`src/rtl/psram_arbiter.sv`:
```
// Two-port byte arbiter for a single PSRAM: CPU bus has priority, MCU/SPI port is
// protected by a starvation counter. Each access is a timed CE/OE/WE cycle plus recovery.
module psram_arbiter #(
    parameter int unsigned ACC_CYC = 6,
    parameter int unsigned REC_CYC = 2,
    parameter int unsigned STARVE  = 4,
    parameter int unsigned ADDR_W  = 24
) (
    input  logic              clk_i,
    input  logic              rst_ni,
    input  logic              cpu_req_i,
    input  logic              cpu_we_i,
    input  logic [ADDR_W-1:0] cpu_addr_i,
    input  logic [7:0]        cpu_dati_i,
    output logic [7:0]        cpu_dato_o,
    output logic              cpu_ack_o,
    input  logic              mcu_req_i,
    input  logic              mcu_we_i,
    input  logic [ADDR_W-1:0] mcu_addr_i,
    input  logic [7:0]        mcu_dati_i,
    output logic [7:0]        mcu_dato_o,
    output logic              mcu_ack_o,
    output logic [ADDR_W-1:0] mem_addr_o,
    output logic [7:0]        mem_dati_o,
    input  logic [7:0]        mem_dato_i,
    output logic              mem_ce_o,
    output logic              mem_oe_o,
    output logic              mem_we_o,
    output logic              busy_o
);

    localparam int unsigned CntW = $clog2(ACC_CYC + REC_CYC);
    localparam int unsigned StW  = $clog2(STARVE + 1);

    typedef enum logic [1:0] {StIdle, StAccess, StRecover} state_e;

    state_e            state_q;
    logic [CntW-1:0]   cnt_q;
    logic [StW-1:0]    starve_q;
    logic              owner_mcu_q;
    logic              wr_q;
    logic [ADDR_W-1:0] mem_addr_q;
    logic [7:0]        mem_dati_q;
    logic              mem_ce_q, mem_oe_q, mem_we_q, busy_q;
    logic              cpu_ack_q, mcu_ack_q;
    logic [7:0]        cpu_dato_q, mcu_dato_q;

    logic starve_hit, grant_mcu, sel_we;

    // CPU wins unless the MCU has been passed over STARVE times in a row.
    assign starve_hit = mcu_req_i && (starve_q == StW'(STARVE));
    assign grant_mcu  = mcu_req_i && !(cpu_req_i && !starve_hit);
    assign sel_we     = grant_mcu ? mcu_we_i : cpu_we_i;

    always_ff @(posedge clk_i or negedge rst_ni) begin
        if (!rst_ni) begin
            state_q     <= StIdle;
            cnt_q       <= '0;
            starve_q    <= '0;
            owner_mcu_q <= 1'b0;
            wr_q        <= 1'b0;
            mem_addr_q  <= '0;
            mem_dati_q  <= '0;
            mem_ce_q    <= 1'b0;
            mem_oe_q    <= 1'b0;
            mem_we_q    <= 1'b0;
            busy_q      <= 1'b0;
            cpu_ack_q   <= 1'b0;
            mcu_ack_q   <= 1'b0;
            cpu_dato_q  <= '0;
            mcu_dato_q  <= '0;
        end else begin
            cpu_ack_q <= 1'b0;
            mcu_ack_q <= 1'b0;
            if (!mcu_req_i) starve_q <= '0;
            unique case (state_q)
                StIdle: begin
                    if (cpu_req_i || mcu_req_i) begin
                        owner_mcu_q <= grant_mcu;
                        wr_q        <= sel_we;
                        mem_addr_q  <= grant_mcu ? mcu_addr_i : cpu_addr_i;
                        mem_dati_q  <= grant_mcu ? mcu_dati_i : cpu_dati_i;
                        mem_ce_q    <= 1'b1;
                        mem_oe_q    <= !sel_we;
                        mem_we_q    <= 1'b0;
                        busy_q      <= 1'b1;
                        cnt_q       <= '0;
                        state_q     <= StAccess;
                        if (grant_mcu) begin
                            starve_q <= '0;
                        end else if (mcu_req_i && !starve_hit) begin
                            starve_q <= starve_q + 1'b1;
                        end
                    end
                end
                StAccess: begin
                    if (cnt_q == CntW'(ACC_CYC - 1)) begin
                        mem_ce_q  <= 1'b0;
                        mem_oe_q  <= 1'b0;
                        mem_we_q  <= 1'b0;
                        cpu_ack_q <= !owner_mcu_q;
                        mcu_ack_q <= owner_mcu_q;
                        if (!wr_q && !owner_mcu_q) cpu_dato_q <= mem_dato_i;
                        if (!wr_q && owner_mcu_q)  mcu_dato_q <= mem_dato_i;
                        cnt_q     <= '0;
                        state_q   <= StRecover;
                    end else begin
                        // WE is kept off the first and last CE clock for setup/hold.
                        cnt_q    <= cnt_q + 1'b1;
                        mem_we_q <= wr_q && ((cnt_q + 1'b1) <= CntW'(ACC_CYC - 2));
                    end
                end
                StRecover: begin
                    if (cnt_q == CntW'(REC_CYC - 1)) begin
                        busy_q  <= 1'b0;
                        cnt_q   <= '0;
                        state_q <= StIdle;
                    end else begin
                        cnt_q <= cnt_q + 1'b1;
                    end
                end
                default: state_q <= StIdle;
            endcase
        end
    end

    assign mem_addr_o = mem_addr_q;
    assign mem_dati_o = mem_dati_q;
    assign mem_ce_o   = mem_ce_q;
    assign mem_oe_o   = mem_oe_q;
    assign mem_we_o   = mem_we_q;
    assign busy_o     = busy_q;
    assign cpu_ack_o  = cpu_ack_q;
    assign mcu_ack_o  = mcu_ack_q;
    assign cpu_dato_o = cpu_dato_q;
    assign mcu_dato_o = mcu_dato_q;

endmodule

```
`config.mk`:
```
export PLATFORM = ihp-sg13g2
export DESIGN_NAME = psram_arbiter
export DESIGN_NICKNAME = d
export VERILOG_FILES = /design/src/rtl/psram_arbiter.sv
export SDC_FILE = /design/constraint.sdc
export NUM_CORES = 1
export LEC_CHECK = 0
export CAP_MARGIN = 20
export CORE_MARGIN = 25
export CORE_UTILIZATION = 41
export DETAILED_ROUTE_END_ITERATION = 12
export DONT_BUFFER_PORTS = 1
export GPL_TIMING_DRIVEN = 0
export MAX_ROUTING_LAYER = Metal4
export PLACE_DENSITY = 0.56
export REMOVE_ABC_BUFFERS = 1
export SLEW_MARGIN = 40
export SYNTH_ARGS = -nofsm -noshare
export SYNTH_HDL_FRONTEND = slang
export SYNTH_SLANG_ARGS = --single-unit
```
`constraint.sdc`:
```
create_clock -name clk_i -period 1.25 [get_ports clk_i]
set_input_delay 0.0625 -clock clk_i [delete_from_list [all_inputs] [get_ports clk_i]]
set_output_delay 0.0625 -clock clk_i [all_outputs]
set_load 0.01 [all_outputs]
```
==> flow_summary.yaml, run 1 <==
outcome:
  outcome: "finished with violations"
  failed_checks: "max-fanout violations"
die:
  start_util: 0.428
  core_area_um2: 12400
  die_y_um: 164
  die-area_um2: 26800
  io-pin-count: 132
  fp-row-count: 29
  die_x_um: 164
  num_tap_cells: 0
cells_and_area:
  areaGrowthSynthToFinish_pct: 36.2
  post-route-util: 0.582
  drive_above_1_share: 0.109
  fin_nets: 494
  final_cell_count_no_fill: 414
  diodes: 0
power:
  p_int_mw: 5.51
  leakage_nw: 395
  powerDensity_nw_per_um2: 1000
  p_seq_frac: 0.611
  p_sw_mw: 1.75
  ir_worst_vdd_mv: 14.2
  clkPwrFrac: 0.208
  p_comb_frac: 0.180
  switching_share: 0.241
synth:
  synth_common_cells: "dfrbpq_1 (64), nand2_1 (42), a21oi_1 (40), inv_1 (39), a22oi_1 (37)"
  synth_most_common_cell: "dfrbpq_1"
  ys_ff_latch: 64
  syn_area_um2: 5310
  synth_cells: 301
  synth_top_cell_by_area: "dfrbpq_1"
  yosysTopAreaCellShare: 0.591
  yosysWarningCount: 1
  synth_flop_cell: "dfrbpq_1"
  yosys-top-cells-area: "dfrbpq_1 (59%), a22oi_1 (7.6%), a21oi_1 (6.8%), nand2_1 (5.7%), mux2_1 (5.5%)"
  ys_types: 23
  ys_seq_area_frac: 0.591
  avgSynthCellArea_um2: 17.6
timing:
  post-route-period-util: 0.938
  rsz0062_at_grt: "false"
  tightest_slew_ns: 0.196
  setup_viol: 0
  drv_fanout: 2
  hold_viol: 0
  drv_slew: 0
  fmax_ghz: 0.853
  slew-limit-headroom: 0.922
  whs_ns: 0.128
  clock_skew_ns: 0.00552
  layout_min_cycle_time_ns: 1.17
clock_tree:
  cts_tree: "done"
  cts-buffers-inserted: 17
  clock_latency_ns: 0.33
  clock_path_buffers: 2
  h-tree-depth: 4
  cts-root-buf: "buf_4"
  clock_sinks: 64
  clkTransAtPathRegs_ns: 0.03
worst_setup_path:
  endpoint_kind: "register"
  worstSetupStartpointType: "register"
  path_max_fanout: 8
  cp_data_arrival_time_ns: 1.38
  worst_ep_required_time_ns: 1.46
  critPathKind: "register to register"
detailed_routing:
  drt_wl_total_mm: 14.6
  route.metal3.wl_mm: 6.60
  drc_errors: 0
  ant_nets: 0
  wl_metal2_mm: 7.43
  vias: 2618
  detail_route.wl_per_cell_um: 35.2
  drtPass1Iterations: 4
  dr_wl_metal4_um: 550
  via_per_inst: 6.32
  drt_iter0_drc: 157
global_routing:
  grt_pass1_vias: 2704
  overflow: 0
  grt_usage: 0.103
  antenna_found_initial: 0
  grt_max_degree: 65
  grt_pass1_wl_mm: 21.2
placed_design:
  gp_congestion: 0.704
  dp_hpwl_mm: 9.62
  dp_cells: 309
  portBuffers: 0
run:
  maxCapViolCount: 0
min_path:
  hold_class: "primary input to register"
-- logic make-up after synthesis --
logic type / synth area share
muxes: 0.0547
and+or+nand+nor: 0.119
DFF: 0.591
AOI/OAI and AO/OA: 0.168
buffers and inverters: 0.0673
-- timing repair --
action	in CTS	in global routing
hold buffers	77	2
pin swaps	2	2
setup buffers	7	3
setup endpoints to repair	36	45
hold endpoints to repair	121	64
gates resized for setup	12	12
-- area by class of cell --
type	count	area (um^2)
repair buffers	114	1670
inverters	39	212
clock buffers	17	392
flip-flops and latches	64	3140
multi-input cells	180	1830
fillers	598	5190
-- placed cells by master, fill, tap and decap left out, drive strengths merged, types with 5 or more instances in the layout --
| cell | Yosys | routed |
|---|---|---|
| a21o | 5 | 5 |
| a21oi | 40 | 40 |
| a22oi | 37 | 37 |
| buf | 18 | 53 |
| dfrbpq | 64 | 64 |
| dlygate4sd3 | 0 | 78 |
| inv | 39 | 39 |
| mux2 | 16 | 16 |
| nand2 | 42 | 42 |
| nor2 | 6 | 6 |
| nor2b | 9 | 9 |
| nor3 | 6 | 6 |
-- worst max-delay path, stage by stage (launching register included) --
cell and delay, ns:
dfrbpq_1 0.17, buf_2 0.12, or2_1 0.15, a21o_1 0.12, a22oi_1 0.08, nor2_1 0.04
dlygate4sd3_1 0.37
-- sequential cells by signal, indices dropped and copies added, names as in the netlist, 2 cells and up --
signal      flops
mcu_dato_o      8
cnt_q           3
mem_dati_o      8
state_q         2
mem_addr_o     24
starve_q        3
cpu_dato_o      8
-- power by group through the flow --
stage                     registers [mW]  clock network [mW]  logic (mW)
final                               4.44                1.51        1.31
after global routing                4.54                1.64        1.46
after CTS                           4.47                1.55        1.19
after detailed placement            4.48                   0        1.01
after global placement              4.52                   0       0.931
after floorplan                     4.27                   0       0.797
-- worst paths after layout --
| kind | start | end | slack, ns | cells past startpoint |
|---|---|---|---|---|
| max reg2reg | state_q[0] | starve_q[1] | 0.08 | 6 |
| max | state_q[0] | starve_q[1] | 0.08 | 6 |
| min in group asynchronous | rst_ni | mem_addr_o[16] | 0.43 | 2 |
| min reg2reg | owner_mcu_q | cpu_ack_o | 0.30 | 1 |
| max in group asynchronous | rst_ni | mem_we_o | 0.77 | 2 |
| min | cpu_req_i | owner_mcu_q | 0.13 | 4 |
-- routing by layer --
| metal | GRT usage | up-vias | part of all wire |
|---|---|---|---|
| Metal1 | - | 1300 | - |
| Metal2 | 0.184 | 1230 | 0.51 |
| Metal3 | 0.119 | 88 | 0.45 |
| Metal4 | 0.000852 | 0 | 0.038 |
| Metal5 | - | - | 0 |
-- through the flow --
stage	setup TNS [ns]	setup slack (ns)	power [mW]	instance area [um^2]
final	0	0.0773	7.26	7230
after global routing	0	0.0151	7.65	7230
after CTS	0	0.00627	7.22	7110
after detailed placement	-7.58	-0.328	5.49	5350
after global placement	-39.94	-1.02	5.45	5160
after floorplan	-15.92	-0.509	5.07	5160
Note: power is estimated with default switching activity, not from simulation.
==> inputs of run 2 (changes only) <==
Settings changed: BUFFER_PORTS_ARGS from default to -buffer_cell sg13g2_buf_1, CORE_UTILIZATION 41 to 45, DONT_BUFFER_PORTS 1 to default, PLACE_DENSITY 0.56 to 0.74.
Clock period 1.25 ns to 1.4 ns, I/O delays scaled along.
==> run 2 against run 1 <==
The run still ends with max-fanout violations unresolved. Via count grew 26%. Utilization grew 13 points. Critical path depth grew 3. Clock skew shrank 0.0028 ns. Clock power shrank 11%. Largest cell class unchanged.
==> flow_summary.yaml, run 2 (same netlist as run 1, synthesis figures left out) <==
worst_setup_path:
  max_stage_delay_ns: 0.35
  slowest_stage: "dlygate4sd3_1"
  worstSetupStartpointType: "primary input"
  crit_top_cell: "buf_1"
  critPathKind: "primary input to register"
  cp_data_arrival_time_ns: 1.50
  worst_ep_required_time_ns: 1.59
  cpLargestDelayFamily: "buffers and inverters"
  critPathBufInv: 5
  endpoint_kind: "register"
  path_max_fanout: 8
  worstPathCellList: "dlygate4sd3_1 > buf_1 > nor2b_1 > a21o_1 > buf_1 > buf_4 > buf_2 > a21oi_1 > a22oi_1"
die:
  io-pin-count: 132
  num_tap_cells: 0
  die-area_um2: 25200
  die_x_um: 159
  start_util: 0.464
  die_y_um: 159
  fp-row-count: 28
  core_area_um2: 11400
global_routing:
  grt_pass1_wl_mm: 24.9
  grt_max_degree: 17
  overflow: 0
  grt_usage: 0.122
  antenna_found_initial: 0
  grt_pass1_vias: 3353
detailed_routing:
  drtPass1Iterations: 5
  detail_route.wl_per_cell_um: 29.8
  ant_nets: 0
  vias: 3310
  via_per_inst: 6.00
  drc_errors: 0
  drt_iter0_drc: 340
  drt_wl_total_mm: 16.5
clock_tree:
  cts-buffers-inserted: 17
  cts_tree: "done"
  cts-root-buf: "buf_4"
  clock_path_buffers: 2
  clock_latency_ns: 0.33
  clkTransAtPathRegs_ns: 0.03
  h-tree-depth: 4
  clock_sinks: 64
power:
  ir_worst_vdd_mv: 15.6
  leakage_nw: 280
  power_mw: 6.78
  powerDensity_nw_per_um2: 832
cells_and_area:
  final_cell_count_no_fill: 552
  areaGrowthSynthToFinish_pct: 53.4
  drive_above_1_share: 0.0598
  fin_nets: 632
  largest_register_ff_count: 24
  mostFrequentLayoutCell: "buf_1"
  layout_common_cells: "buf_1 (165), dlygate4sd3_1 (76), dfrbpq_1 (64), nand2_1 (42), a21oi_1 (40)"
  diodes: 0
  final_area_um2: 8140
placed_design:
  gp_congestion: 0.697
  dp_hpwl_mm: 11.0
  portBuffers: 131
  dp_cells: 453
  placed_area_um2: 6400
outcome:
  failed_checks: "max-fanout violations"
  outcome: "finished with violations"
timing:
  slew-limit-headroom: 0.901
  clock_skew_ns: 0.00276
  drv_fanout: 1
  drv_slew: 0
  rsz0062_at_grt: "false"
  tightest_slew_ns: 0.248
  post-route-period-util: 0.933
  hold_viol: 0
  fmax_ghz: 0.766
  setup_viol: 0
  layout_min_cycle_time_ns: 1.31
min_path:
  hold_class: "primary input to asynchronous set/reset pin"
run:
  maxCapViolCount: 0
## run 2: cell type report
cell class / instances / area [um^2]
Sequential cell: 64 / 3140
Fill cell: 487 / 3290
Clock buffer: 17 / 392
Multi-Input combinational cell: 180 / 1820
Inverter: 39 / 212
Timing Repair Buffer: 252 / 2580
## run 2: repair_timing
action | 4_1_cts | 5_1_grt
endpoints found under the setup margin | 27 | 35
hold buffers | 76 | 0
pin swaps | 2 | 0
gates cloned | 0 | 0
resized for setup | 2 | 9
endpoints found under the hold margin | 53 | 0
setup buffers | 2 | 4
## run 2: final timing paths
check	to	cells past startpoint	from	slack, ns
worst min register to register	mem_ce_o	2	mem_ce_o	0.28
worst max-delay path	mem_dati_o[0]	9	mcu_req_i	0.09
max in group asynchronous	mem_addr_o[2]	5	rst_ni	0.64
worst min-delay path	starve_q[2]	3	rst_ni	0.18
min in group clk_i	mem_addr_o[14]	4	cpu_addr_i[14]	0.28
worst max register to register	mem_dati_o[0]	7	starve_q[2]	0.10
## run 2: layer usage
metal   wire (um)  track usage  vias to the layer above
Metal1          -            -                     1577
Metal2       7950        0.223                     1540
Metal3       7150        0.133                      193
Metal4       1350      0.00878                        0
Metal5          0            -                        -
## run 2: through the flow
stage | worst slack (ns) | hold WS (ns) | setup TNS, ns | util
after detailed placement | -0.202 | 0.239 | -3.08 | 0.560
after global placement | -0.825 | 0.233 | -57.10 | 0.535
final | 0.0941 | 0.184 | 0 | 0.712
after CTS | 0.0127 | 0.194 | 0 | 0.707
after global routing | 0.0246 | 0.208 | 0 | 0.712
after floorplan | -0.359 | 0.167 | -10.28 | -
## run 2: worst min-delay path: cells and delay by family
| kind | cells | cell delay (ns) |
|---|---|---|
| buf+inv | 3 | 0.32 |
## run 2: power breakdown
part	total, mW	internal (mW)	switching [mW]
combinational	1.73	0.805	0.924
sequential	3.70	3.44	0.265
clock	1.34	0.859	0.485
